## src/rtl/rv_bus_pkg.sv

```systemverilog
// Shared definitions for the rv32_core external data bus and its AXI4-Lite bridge.
package rv_bus_pkg;

    // Bridge FSM states (kept as plain constants for older tool flows).
    localparam logic [1:0] StIdle = 2'd0;
    localparam logic [1:0] StWr   = 2'd1;
    localparam logic [1:0] StRd   = 2'd2;
    localparam logic [1:0] StDone = 2'd3;

    localparam logic [1:0] AXI_RESP_OKAY = 2'b00;
    localparam logic [2:0] AXI_PROT_DEF  = 3'b000;

    // Default external window; the core's local decoders use the same bounds.
    localparam logic [31:0] BASE_DEF  = 32'h0001_0000;
    localparam logic [31:0] LIMIT_DEF = 32'hffff_0000;

endpackage

```

## src/rtl/rv_axil_bridge.sv

```systemverilog
// Turns core loads/stores inside [BASE, LIMIT) into single AXI4-Lite transactions,
// stalling the core through rdy until the response returns.
module rv_axil_bridge
    import rv_bus_pkg::*;
#(
    parameter logic [31:0] BASE    = BASE_DEF,
    parameter logic [31:0] LIMIT   = LIMIT_DEF,
    parameter int unsigned TIMEOUT = 1024
) (
    input  logic        clk,
    input  logic        reset,
    input  logic [31:0] adr,
    input  logic [3:0]  we,
    input  logic        re,
    input  logic [31:0] dw,
    output logic [31:0] dr,
    output logic        rdy,
    input  logic        err_clr,
    output logic        err_resp,
    output logic        err_tmo,
    output logic [31:0] m_axi_awaddr,
    output logic [2:0]  m_axi_awprot,
    output logic        m_axi_awvalid,
    input  logic        m_axi_awready,
    output logic [31:0] m_axi_wdata,
    output logic [3:0]  m_axi_wstrb,
    output logic        m_axi_wvalid,
    input  logic        m_axi_wready,
    input  logic [1:0]  m_axi_bresp,
    input  logic        m_axi_bvalid,
    output logic        m_axi_bready,
    output logic [31:0] m_axi_araddr,
    output logic [2:0]  m_axi_arprot,
    output logic        m_axi_arvalid,
    input  logic        m_axi_arready,
    input  logic [31:0] m_axi_rdata,
    input  logic [1:0]  m_axi_rresp,
    input  logic        m_axi_rvalid,
    output logic        m_axi_rready
);

    localparam logic [31:0] TmoMax  = 32'(TIMEOUT);
    localparam logic [31:0] TmoLast = 32'(TIMEOUT - 1);

    logic [1:0]  state_q, state_d;
    logic [31:0] addr_q, addr_d;
    logic [31:0] wdata_q, wdata_d;
    logic [3:0]  wstrb_q, wstrb_d;
    logic        awvalid_q, awvalid_d;
    logic        wvalid_q, wvalid_d;
    logic        arvalid_q, arvalid_d;
    logic        is_read_q, is_read_d;
    logic [31:0] dr_q, dr_d;
    logic [31:0] cnt_q, cnt_d;
    logic        err_resp_q, err_resp_d;
    logic        err_tmo_q, err_tmo_d;

    logic hit;
    logic busy;
    logic bready;
    logic rready;
    logic resp_set;
    logic tmo_set;

    // Window decode and handshake-ready generation.
    always_comb begin
        hit  = (re | (we != 4'b0000)) & (adr >= BASE) & (adr < LIMIT);
        busy = (state_q == StWr) | (state_q == StRd);
        // Ready includes a handshake completing this cycle so a zero-wait slave
        // can answer in the same cycle as the address/data acceptance.
        bready = (state_q == StWr) & (~awvalid_q | m_axi_awready)
                                   & (~wvalid_q  | m_axi_wready);
        rready = (state_q == StRd) & (~arvalid_q | m_axi_arready);
    end

    // Next-state logic for the transaction FSM, timeout counter and sticky flags.
    always_comb begin
        state_d    = state_q;
        addr_d     = addr_q;
        wdata_d    = wdata_q;
        wstrb_d    = wstrb_q;
        awvalid_d  = awvalid_q;
        wvalid_d   = wvalid_q;
        arvalid_d  = arvalid_q;
        is_read_d  = is_read_q;
        dr_d       = dr_q;
        cnt_d      = cnt_q;
        resp_set   = 1'b0;
        tmo_set    = 1'b0;

        case (state_q)
            StIdle: begin
                if (hit) begin
                    addr_d  = {adr[31:2], 2'b00};
                    wdata_d = dw;
                    wstrb_d = we;
                    cnt_d   = '0;
                    if (we != 4'b0000) begin
                        awvalid_d = 1'b1;
                        wvalid_d  = 1'b1;
                        is_read_d = 1'b0;
                        state_d   = StWr;
                    end else begin
                        arvalid_d = 1'b1;
                        is_read_d = 1'b1;
                        state_d   = StRd;
                    end
                end
            end
            StWr: begin
                if (awvalid_q && m_axi_awready) awvalid_d = 1'b0;
                if (wvalid_q && m_axi_wready)   wvalid_d  = 1'b0;
                if (m_axi_bvalid && bready) begin
                    state_d  = StDone;
                    resp_set = (m_axi_bresp != AXI_RESP_OKAY);
                end
            end
            StRd: begin
                if (arvalid_q && m_axi_arready) arvalid_d = 1'b0;
                if (m_axi_rvalid && rready) begin
                    dr_d     = m_axi_rdata;
                    state_d  = StDone;
                    resp_set = (m_axi_rresp != AXI_RESP_OKAY);
                end
            end
            default: begin
                // Held core request is not re-evaluated here; it completes this cycle.
                state_d = StIdle;
            end
        endcase

        // Saturating busy-cycle count; flag fires when the count reaches TIMEOUT.
        if (busy) begin
            if (cnt_q < TmoMax) cnt_d = cnt_q + 32'd1;
            tmo_set = (cnt_q == TmoLast);
        end

        // Clear first so a coincident set event wins.
        err_resp_d = (err_resp_q & ~err_clr) | resp_set;
        err_tmo_d  = (err_tmo_q & ~err_clr) | tmo_set;
    end

    // State registers with synchronous reset.
    always_ff @(posedge clk) begin
        if (reset) begin
            state_q    <= StIdle;
            addr_q     <= '0;
            wdata_q    <= '0;
            wstrb_q    <= '0;
            awvalid_q  <= 1'b0;
            wvalid_q   <= 1'b0;
            arvalid_q  <= 1'b0;
            is_read_q  <= 1'b0;
            dr_q       <= '0;
            cnt_q      <= '0;
            err_resp_q <= 1'b0;
            err_tmo_q  <= 1'b0;
        end else begin
            state_q    <= state_d;
            addr_q     <= addr_d;
            wdata_q    <= wdata_d;
            wstrb_q    <= wstrb_d;
            awvalid_q  <= awvalid_d;
            wvalid_q   <= wvalid_d;
            arvalid_q  <= arvalid_d;
            is_read_q  <= is_read_d;
            dr_q       <= dr_d;
            cnt_q      <= cnt_d;
            err_resp_q <= err_resp_d;
            err_tmo_q  <= err_tmo_d;
        end
    end

    // Output drive; dr stays zero outside a read's DONE cycle because the core ORs it in.
    always_comb begin
        rdy           = ~(((state_q == StIdle) & hit) | busy);
        dr            = ((state_q == StDone) && is_read_q) ? dr_q : 32'h0;
        err_resp      = err_resp_q;
        err_tmo       = err_tmo_q;
        m_axi_awaddr  = addr_q;
        m_axi_awprot  = AXI_PROT_DEF;
        m_axi_awvalid = awvalid_q;
        m_axi_wdata   = wdata_q;
        m_axi_wstrb   = wstrb_q;
        m_axi_wvalid  = wvalid_q;
        m_axi_bready  = bready;
        m_axi_araddr  = addr_q;
        m_axi_arprot  = AXI_PROT_DEF;
        m_axi_arvalid = arvalid_q;
        m_axi_rready  = rready;
    end

endmodule

```

## config.mk

```make
export PLATFORM = ihp-sg13g2
export DESIGN_NAME = rv_axil_bridge
export DESIGN_NICKNAME = d
export VERILOG_FILES = /design/src/rtl/rv_bus_pkg.sv /design/src/rtl/rv_axil_bridge.sv
export SDC_FILE = /design/constraint.sdc
export NUM_CORES = 1
export LEC_CHECK = 0
export BUFFER_PORTS_ARGS = -buffer_cell sg13g2_buf_4
export CORE_ASPECT_RATIO = 0.6
export CORE_MARGIN = 25
export CORE_UTILIZATION = 30
export CTS_CLUSTER_SIZE = 7
export DETAILED_ROUTE_END_ITERATION = 16
export MAX_ROUTING_LAYER = Metal4
export PLACE_DENSITY = 0.57
export SLEW_MARGIN = 20
export SYNTH_ARGS = -nofsm -noshare
export SYNTH_HDL_FRONTEND = slang
export SYNTH_SLANG_ARGS = --single-unit
```

## constraint.sdc

```tcl
create_clock -name clk -period 4.1 [get_ports clk]
set_input_delay 1.23 -clock clk [delete_from_list [all_inputs] [get_ports clk]]
set_output_delay 1.23 -clock clk [all_outputs]
set_load 0.1 [all_outputs]
```

== Word level (Yosys, flattened, before mapping) ==
Cells that the tools add are included.

* Word-level logic and storage cells: 92
* Input bits: 113
* Register bits: 138
* Output and inout port bits: 146

* Equal/unequal tests: 12
* $lt $le $gt $ge: 3
* Reductions and logical operators: 18
* Mux-type cells: 25
* Add/subtract/negate cells: 1
* Bitwise operators: 21

{| class="wikitable"
|+ Operators by type and width
! kind !! number
|-
| 32-bit two-way mux || 5
|-
| 32-bit by 1-bit adder with 32-bit output, second input constant || 1
|-
| 32-bit by 10-bit equality test with 1-bit output, second input constant || 1
|-
| 32-bit by 17-bit greater-or-equal comparator with 1-bit output, second input constant || 1
|-
| 32-bit by 11-bit < comparator with 1-bit output, second input constant || 1
|-
| 32-bit < comparator, second input constant || 1
|-
| 4-bit AND reduction || 3
|-
| 1-bit two-way mux || 11
|-
| 2-bit by 1-bit inequality test with 1-bit output, second input constant || 5
|-
| 1-bit bitwise AND || 8
|-
| 2-bit two-way mux || 4
|-
| 1-bit bitwise OR || 8
|-
| 1-bit one-hot mux with 2 select lines || 4
|-
| 2-bit nonzero test || 4
|-
| 1-bit logical AND || 6
|-
| 2-bit inequality test, second input constant || 3
|-
| 2-bit one-hot mux with 3 select lines || 1
|-
| 1-bit NOT || 5
|-
| 2-bit equality test, second input constant || 2
|-
| 2-bit AND reduction || 2
|-
| 4-bit nonzero test || 1
|-
| 3-bit AND reduction || 1
|-
| 2-bit by 1-bit equality test with 1-bit output, second input constant || 1
|-
| 2-bit zero test || 1
|}

== Depth between registers and ports, before layout ==
Gate-level depths: netlist of run 1.

* Depth after elaboration: 8
* Depth in mapped cells: 8
* Mapped depth without buffers: 5

== Worst setup path before layout of run 1 ==
OpenSTA, ideal clock, no wires.

* Kind: in2out
* Start point: input port m_axi_wready
* End point: output port m_axi_bready
* Setup slack: 0.320 ns
* Path buffers: 0
* Stages: 2
* Arrival time: 2.550 ns
* Data required time: 2.870 ns
* Cell sequence: nor2b_1 -> nor4_1

* Longest elaborated chain between the ends: 2

{| class="wikitable"
|+ RTL lines
! what !! RTL line !! source
|-
| start: declaration || rv_axil_bridge.sv:28 || <nowiki>input logic m_axi_wready,</nowiki>
|-
| 1-bit bitwise OR || rv_axil_bridge.sv:72 || <nowiki>& (~wvalid_q | m_axi_wready);</nowiki>
|-
| 1-bit bitwise AND || rv_axil_bridge.sv:72 ||
|-
| end: declaration || rv_axil_bridge.sv:31 || <nowiki>output logic m_axi_bready,</nowiki>
|}

Every way passes these cells.

== Worst setup path in the final report of run 1 ==
* Start point: input port adr[25]
* End point: output port rdy

* Longest elaborated chain between the ends: 6
* Elaborated cells on any way between the ends: 7
* Classes of those cells: order compare (2); bitwise (5)

{| class="wikitable"
|+ RTL lines
! what !! RTL line !! source
|-
| start: declaration || rv_axil_bridge.sv:12 || <nowiki>input logic [31:0] adr,</nowiki>
|-
| 32-bit by 17-bit greater-or-equal comparator with 1-bit output || rv_axil_bridge.sv:67 || <nowiki>hit = (re | (we != 4'b0000)) & (adr >= BASE) & (adr < LIMIT);</nowiki>
|-
| 1-bit bitwise AND || rv_axil_bridge.sv:67 ||
|-
| 1-bit bitwise AND * || rv_axil_bridge.sv:67 ||
|-
| 1-bit bitwise AND * || rv_axil_bridge.sv:176 || <nowiki>rdy = ~(((state_q == StIdle) & hit) | busy);</nowiki>
|-
| 1-bit bitwise OR * || rv_axil_bridge.sv:176 ||
|-
| 1-bit NOT * || rv_axil_bridge.sv:176 ||
|-
| end: declaration || rv_axil_bridge.sv:17 || <nowiki>output logic rdy,</nowiki>
|}

Mark *: on every way between the ends. The rest lies on a longest branch, timed or not.

==> flow_summary_export.csv, run 1 <==
group,metric,value,unit
floorplan,io_pins,259,
drt,vias,5407,
clock_network,cts-root-buf,"buf_8",
timing,drv_fanout,1,
timing,period_needed,3.43,ns
grt,grt_pass1_vias,6177,
critical_path,crit_type,"in -> out",
timing,drv_slew,0,
finish,final_cells,1113,
synthesis,synth.area.top_cells,"dfrbpq_1 (59%), nand2_1 (13%), a21oi_1 (8.8%)",
critical_path,crit_path_cell_trace,"buf_4, nand4_1, nor4_2, nor3_1, nor2_1, a21o_1, buf_4",
clock_network,cts_buffers,49,
drt,routed-wl-metal3,15.1,mm
placed_design,hpwl,25.1,mm
grt,antenna_found_initial,0,
placed_design,dp_cells,1054,
critical_path,path_max_fanout,3,
clock_network,clock-sinks,138,
timing,skew,0.00637,ns
drt,wl_metal2,14.8,mm
synthesis,synth_top_cell_area_share,58.7,%
synthesis,yosys.area.top_type,"dfrbpq_1",
timing,tightest_slew,0.370,ns
power,power_density,243,nW/um^2
run_status,violations,"max-fanout violations",
timing,finalSetupTns,0,ns
placed_design,post-place-ws,0.674,ns
clock_network,h-tree-depth,5,
clock_network,post-cts-setup-buffers,0,
clock_network,cts.clk_slew.worst_paths,0.02,ns
critical_path,reg2reg_slack,2.29,ns
synthesis,synthDistinctLibCells,33,
drt,post_drt_via_cell_ratio,4.86,
floorplan,core.rowCount,39,
drt,final_antenna_net_count,0,
grt,grt_pass1_wl,45.0,mm
synthesis,avgSynthCellArea,16.7,sq um
placed_design,gp_congestion,0.760,
floorplan,start_util,30.9,%
critical_path,crit_slowest_cell,"nor4_2",
synthesis,postSynthCellCount,689,
timing,period_share,83.8,%
critical_path,path_buf_inv,2,
synthesis,synth_area,11500,sq um
floorplan,die_x,303,microns
hold_path,hold_class,"reg -> reg",
floorplan,die_h,202,microns
finish,diodes,0,
finish,syn2layout_area_growth,51.0,%
grt,grt_usage,8.94,%
clock_network,cts.repair.resized,0,
timing,maxSlewHeadroom,85.2,%
timing,setup_viol,0,
critical_path,crit_family,"simple AND/OR/NAND/NOR gates",
timing,holdWs,0.270,ns
grt,overflow,0,
synthesis,yosys_warnings,1,
synthesis,ys_seq_area_share,58.7,%
clock_network,cts_tree,"built",
floorplan,taps,0,
timing,hold_viol_final,0,
critical_path,worstPathRequired,2.87,ns
drt,dr_wl_metal4,51,microns
drt,drt_first_pass_iters,4,
clock_network,clock_latency,0.37,ns
power,p_leak,1370,nW
finish,drive_above_1_share,27.2,%
drt,drt_wl_total,30.0,mm
placed_design,io_buffers,246,
power,total_power,4.22,mW
clock_network,cts_hold_buffers,0,
critical_path,endpoint_kind,"output port",
floorplan,coreArea,37200,sq um
run_status,status,"complete, but fails checks",
critical_path,cp-start-kind,"input pin",
critical_path,worstPathArrival,2.20,ns
power,vdd_ir_drop_max,3860,uV
drt,drc,0,
flow_run,drv_cap,0,
timing,setup_slack,0.666,ns
floorplan,fp.dieArea,61100,sq um
critical_path,max_stage_delay,0.25,ns
clock_network,cts_buffer_depth,3,
timing,fmax,291,MHz
drt,drt_iter0_drc,170,
drt,wl_per_cell,26.9,microns
timing,rsz0062_at_grt,"no",
critical_path,crit_top_cell,"buf_4",
grt,grt_max_degree,17,
synthesis,ys_ff_latch,138,
finish,fin_nets,1218,
==> cell usage after synthesis, drive strengths merged <==
library cell / count
nand2b: 4
tiehi: 1
nor2: 7
and4: 2
o21ai: 1
a21oi: 112
buf: 87
xnor2: 3
a22oi: 1
nand2: 205
or2: 6
or3: 1
dfrbpq: 138
or4: 4
tielo: 1
nand4: 10
and2: 59
nor2b: 3
inv: 7
and3: 1
a21o: 2
nor3: 4
nand3b: 2
nand3: 8
a221oi: 2
nor4: 16
xor2: 2
==> flip-flops by register name (all words and copies together) (netlist names), 2 cells and up <==
| signal | count |
|---|---|
| m_axi_wdata | 32 |
| cnt_q | 32 |
| m_axi_wstrb | 4 |
| dr_q | 32 |
| state_q | 2 |
| m_axi_araddr | 30 |
==> cells by family after synthesis <==
kind of cell / synth area share (%)
XOR/XNOR: 0.630
AND/OR/NAND/NOR: 24.2
flip-flops: 58.7
AO/OA/AOI/OAI: 9.47
other: 0.126
buffers and inverters: 6.84
==> placed cells by master, fill, tap and decap left out <==
cell      count
buf_4       246
nand2_1     205
dfrbpq_1    138
tiehi       138
a21oi_1     112
buf_1        60
and2_1       59
buf_8        33
inv_1        17
buf_16       16
nor4_1       10
nand4_1      10
tielo        10
nand3_1       8
nor2_1        6
nor4_2        6
or2_1         5
nand2b_1      4
or4_1         4
nor3_1        4
nor2b_1       3
xnor2_1       3
and4_1        2
a21o_1        2
xor2_1        2
nand3b_1      2
a221oi_1      2
and3_1        1
nor2_2        1
or3_1         1
or2_2         1
a22oi_1       1
o21ai_1       1
==> worst paths after layout <==
kind / startpoint / end / depth (start not counted)
worst max-delay path: adr[25] / rdy / 7
worst min-delay path: cnt_q[31]$_SDFF_PP0_ / cnt_q[31]$_SDFF_PP0_ / 1
worst max register to register: state_q[1]$_SDFFE_PP0P_ / m_axi_araddr[11]$_SDFFE_PP0P_ / 10
worst min register to register: cnt_q[31]$_SDFF_PP0_ / cnt_q[31]$_SDFF_PP0_ / 1
==> power by group <==
group	total (mW)	switching [mW]	internal, mW
registers	1.94	0.0306	1.91
logic	0.618	0.443	0.175
clock network	1.66	0.500	1.16
total	4.22	0.974	3.24
==> stage by stage <==
step	instance area, sq um	utilization (%)
finish	17400	46.7
global route	17400	46.7
CTS	17400	46.7
detailed placement	15800	42.5
global placement	15800	42.5
floorplan	12600	-
==> final cells by class <==
| type | count | area [sq um] |
|---|---|---|
| inverter | 7 | 38.1 |
| tie | 148 | 1070 |
| timing repair buffer | 306 | 4010 |
| clock inverter | 10 | 54.4 |
| fill | 2185 | 19800 |
| sequential | 138 | 6760 |
| multi-input combinational | 455 | 3960 |
| clock buffer | 49 | 1500 |
==> metal layers <==
metal	track usage (%)	part of all wire [%]
Metal2	13.9	49
Metal3	12.1	50
Metal4	0	0.17
Metal5	-	0
(Power assumes the default switching activity.)
==> run 2: changes to the inputs <==
clock period = 3.3 ns   (was 4.1 ns; I/O delays follow)
==> run 2 against run 1 <==
Against the previous run:
- the flow still finishes with violations (max-fanout violations)
- combinational power is 25% higher
- first-iteration DRC count decreased by 8.2%
- sequential cell count unchanged
- cell area is essentially flat
- critical path type unchanged
- critical endpoint unchanged
- highest routed layer unchanged
==> flow_summary_export.csv, run 2 (synthesis results as in run 1) <==
group,metric,value,unit
placed_design,io_buffers,246,
timing,maxSlewHeadroom,83.3,%
critical_path,cp-startpoint,"adr[29]",
clock_network,cts.repair.resized,0,
finish,drive_above_1_share,27.6,%
critical_path,r2r-start,"state_q[1]$_SDFFE_PP0P_",
critical_path,r2r-end,"m_axi_araddr[24]$_SDFFE_PP0P_",
critical_path,rr_worst_depth,9,
drt,drt_wl_total,30.3,mm
grt,overflow,0,
timing,tightest_slew,0.419,ns
clock_network,cts-root-buf,"buf_8",
finish,mostFrequentLayoutCells,"buf_4 (246), nand2_1 (205), dfrbpq_1 (138), tiehi (138), a21oi_1 (112)",
floorplan,start_util,30.9,%
timing,drv_fanout,1,
drt,wl_per_cell,27.2,microns
flow_run,drv_cap,0,
power,power_density,301,nW/um^2
drt,vias,5477,
critical_path,cp-start-kind,"input pin",
timing,finalSetupTns,0,ns
critical_path,worstPathArrival,1.97,ns
timing,fmax,338,MHz
grt,grt_max_degree,17,
finish,fin_nets,1219,
critical_path,worstPathRequired,2.31,ns
timing,skew,0.00878,ns
clock_network,cts_tree,"built",
critical_path,crit_type,"in -> out",
floorplan,taps,0,
run_status,status,"complete, but fails checks",
finish,diodes,0,
clock_network,cts_buffers,49,
drt,drt_first_pass_iters,4,
grt,grt_pass1_vias,6196,
clock_network,cts.clk_slew.worst_paths,0.02,ns
finish,final_common_cell,"buf_4",
clock_network,h-tree-depth,5,
grt,grt_usage,9.07,%
run_status,violations,"max-fanout violations",
clock_network,post-cts-setup-buffers,0,
critical_path,endpoint_kind,"output port",
floorplan,core.rowCount,39,
power,total_power,5.24,mW
clock_network,cts_buffer_depth,3,
timing,period_needed,2.96,ns
floorplan,die_h,202,microns
critical_path,crit_end,"rdy",
drt,drt_iter0_drc,156,
placed_design,gp_congestion,0.760,
power,vdd_ir_drop_max,7960,uV
grt,grt_pass1_wl,45.6,mm
timing,rsz0062_at_grt,"no",
timing,hold_viol_final,0,
floorplan,io_pins,259,
grt,antenna_found_initial,0,
clock_network,clock-sinks,138,
drt,drc,0,
timing,setup_viol,0,
clock_network,clock_latency,0.37,ns
drt,post_drt_via_cell_ratio,4.92,
clock_network,cts_hold_buffers,0,
placed_design,hpwl,25.4,mm
timing,period_share,89.8,%
power,p_leak,1370,nW
critical_path,reg2reg_slack,1.54,ns
critical_path,path_max_fanout,3,
floorplan,coreArea,37200,sq um
floorplan,die_x,303,microns
floorplan,fp.dieArea,61100,sq um
drt,final_antenna_net_count,0,
finish,syn2layout_area_growth,51.1,%
timing,drv_slew,0,
hold_path,hold_class,"reg -> reg",
## run 2: changes by cell type in the layout (fill, tap and decap cells not counted)
cell	delta
buf_2	+4
buf_1	-3
## run 2: area by class of cell
cell class / instances / area (sq um)
clock buffers: 49 / 1500
multi-input cells: 455 / 3960
fillers: 2179 / 19800
inverters: 7 / 38.1
clock inverters: 10 / 54.4
repair buffers: 307 / 4020
flip-flops and latches: 138 / 6760
tie cells: 148 / 1070
## run 2: critical path: stages
cell     delay (ns)
buf_4          0.07
nand4_1        0.15
nor4_2         0.25
nor3_1         0.13
nor2_1         0.11
a21o_1         0.09
buf_4          0.17
## run 2: report_power, final
part           switching, mW  internal (mW)
clock network          0.620           1.44
logic                  0.551          0.219
registers             0.0387           2.37
total                   1.21           4.03
## run 2: layer usage
layer	vias up	routed length (microns)	GRT usage, %
Metal1	3029	-	-
Metal2	2431	15200	14.4
Metal3	17	15100	12.1
Metal4	0	58	0
Metal5	-	0	-
## run 2: worst min path at each step
| stage | from | end | slack, ns | cells after the start |
|---|---|---|---|---|
| final | cnt_q[31]$_SDFF_PP0_ | cnt_q[31]$_SDFF_PP0_ | 0.27 | 1 |
| after CTS | cnt_q[31]$_SDFF_PP0_ | cnt_q[31]$_SDFF_PP0_ | 0.27 | 1 |
| after detailed placement | cnt_q[31]$_SDFF_PP0_ | cnt_q[31]$_SDFF_PP0_ | 0.27 | 1 |
| after floorplan | cnt_q[13]$_SDFF_PP0_ | cnt_q[13]$_SDFF_PP0_ | 0.25 | 1 |
| after global placement | cnt_q[12]$_SDFF_PP0_ | cnt_q[12]$_SDFF_PP0_ | 0.26 | 1 |
| after global routing | cnt_q[15]$_SDFF_PP0_ | cnt_q[15]$_SDFF_PP0_ | 0.28 | 1 |
## run 2: per-stage QoR
step                      utilization (%)  setup slack (ns)  instance area, sq um  std cells  hold WS [ns]
after floorplan                         -          0.000266                 12600        835         0.252
after global placement               42.6             0.373                 15800       1055         0.263
after detailed placement             42.6             0.339                 15800       1055         0.265
after CTS                            46.8             0.337                 17400       1114         0.272
after global routing                 46.8             0.238                 17400       1114         0.283
final                                46.8             0.338                 17400       1114         0.268
==> run 3: changes to the inputs <==
CORE_MARGIN = not set   (was 25)
SETUP_SLACK_MARGIN = 0.5   (was not set)
==> run 3 against run 2 <==
Against the previous run:
- the run still ends with max-fanout violations unresolved
- critical path depth did not move
- combinational power barely moved
- cell area rose by 0.91%
==> flow_summary_export.csv, run 3 (synthesis results as in run 1) <==
group,metric,value,unit
power,p_leak,1360,nW
timing,drv_slew,0,
timing,fmax,356,MHz
critical_path,r2r-end,"m_axi_araddr[25]$_SDFFE_PP0P_",
critical_path,max_stage_delay,0.23,ns
drt,drc,0,
finish,fin_util,47.2,%
finish,final_common_cell,"buf_4",
timing,period_needed,2.81,ns
floorplan,fp.dieArea,53800,sq um
clock_network,clock-sinks,138,
finish,n_fill_cell,2184,
timing,period_share,85.2,%
critical_path,rr_worst_depth,8,
critical_path,crit_path_cell_trace,"buf_4, nand4_1, nor4_2, nor3_2, nor2_2, a21o_1, buf_8",
flow_run,drv_cap,0,
drt,vias,5455,
clock_network,cts_tree,"built",
hold_path,whs_endpoint,"cnt_q[16]$_SDFF_PP0_",
drt,drt_first_pass_iters,6,
drt,wl_per_cell,25.7,microns
grt,grt_max_degree,17,
placed_design,io_buffers,246,
timing,finalSetupTns,0,ns
timing,hold_viol_final,0,
critical_path,cp-start-kind,"input pin",
placed_design,gp_congestion,0.704,
finish,syn2layout_area_growth,52.5,%
critical_path,crit_type,"in -> out",
grt,grt_usage,9.71,%
drt,post_drt_via_cell_ratio,4.89,
grt,grt_pass1_vias,6271,
floorplan,die_x,288,microns
critical_path,r2r-start,"state_q[1]$_SDFFE_PP0P_",
floorplan,die_h,187,microns
finish,mostFrequentLayoutCells,"buf_4 (238), nand2_1 (205), dfrbpq_1 (138), tiehi (138), a21oi_1 (112)",
placed_design,hpwl,23.5,mm
clock_network,cts_hold_buffers,0,
clock_network,cts_buffer_depth,3,
critical_path,crit_slowest_cell,"nor4_2",
finish,fin_nets,1220,
clock_network,h-tree-depth,5,
critical_path,reg2reg_slack,1.64,ns
critical_path,endpoint_kind,"output port",
run_status,violations,"max-fanout violations",
floorplan,coreArea,37200,sq um
clock_network,clock_latency,0.37,ns
timing,setup_viol,0,
timing,holdWs,0.268,ns
hold_path,min_path_cells,1,
run_status,status,"complete, but fails checks",
floorplan,io_pins,259,
power,power_density,298,nW/um^2
floorplan,taps,0,
grt,grt_pass1_wl,43.0,mm
timing,rsz0062_at_grt,"yes",
placed_design,placed_area,15800,sq um
floorplan,core.rowCount,39,
timing,drv_fanout,1,
floorplan,start_util,30.9,%
finish,multiInputGateArea,4020,sq um
grt,overflow,0,
drt,final_antenna_net_count,0,
timing,maxSlewHeadroom,81.2,%
finish,finalInstanceArea,17600,sq um
drt,drt_wl_total,28.7,mm
clock_network,cts-root-buf,"buf_8",
finish,regArea,6760,sq um
clock_network,cts.clk_slew.worst_paths,0.02,ns
placed_design,post-place-ws,0.295,ns
critical_path,worstPathRequired,2.31,ns
hold_path,hold_class,"reg -> reg",
timing,skew,0.00719,ns
drt,drt_iter0_drc,189,
clock_network,cts_buffers,49,
finish,diodes,0,
critical_path,path_max_fanout,3,
power,vdd_ir_drop_max,4300,uV
timing,setup_slack,0.488,ns
critical_path,worstPathArrival,1.82,ns
timing,tightest_slew,0.471,ns
finish,drive_above_1_share,28.1,%
hold_path,min_from,"cnt_q[16]$_SDFF_PP0_",
grt,antenna_found_initial,0,
[run 3: worst max-delay path, delay by kind of cell]
family                 cells  cell delay [ns]
AOI/OAI and AO/OA          1             0.10
buffers and inverters      2             0.18
and+or+nand+nor            4             0.55
[run 3: worst max-delay path by stage]
stage | start | end | slack (ns) | cells after the start
2_1_floorplan | adr[30] | rdy | 0.51 | 5
3_3_place_gp | adr[16] | rdy | 0.33 | 7
3_5_place_dp | adr[26] | rdy | 0.29 | 7
4_1_cts | adr[21] | rdy | 0.50 | 7
5_1_grt | adr[30] | rdy | 0.44 | 7
6_report | adr[21] | rdy | 0.49 | 7
[run 3: cell type report]
type,instances,share of cell area (%)
flip-flops and latches,138,38.5
repair buffers,308,23.4
multi-input cells,455,22.9
clock buffers,49,8.56
tie cells,148,6.12
clock inverters,10,0.310
inverters,7,0.217
[run 3: power by group]
group          internal (mW)  switching [mW]  total [mW]
logic                  0.224           0.548       0.772
clock network           1.44           0.614        2.06
registers               2.37          0.0388        2.41
[run 3: routing by layer]
layer / vias up / routed length [microns] / global-route usage, % / share of wire (%)
Metal1: 3022 / - / - / -
Metal2: 2415 / 14700 / 15.6 / 51
Metal3: 18 / 14000 / 12.7 / 49
Metal5: - / 0 / - / 0
Metal4: 0 / 72 / 0 / 0.25
[run 3: timing repair]
action	in CTS	in global routing
gates cloned	0	0
endpoints found under the setup margin	1	1
resized for setup	15	1
pin swaps	7	1
setup buffers	3	1
[run 3: through the flow]
step	cells	power [mW]
detailed placement	1052	3.20
finish	1115	5.24
global placement	1052	3.19
floorplan	835	2.95
CTS	1114	5.29
global route	1115	5.43
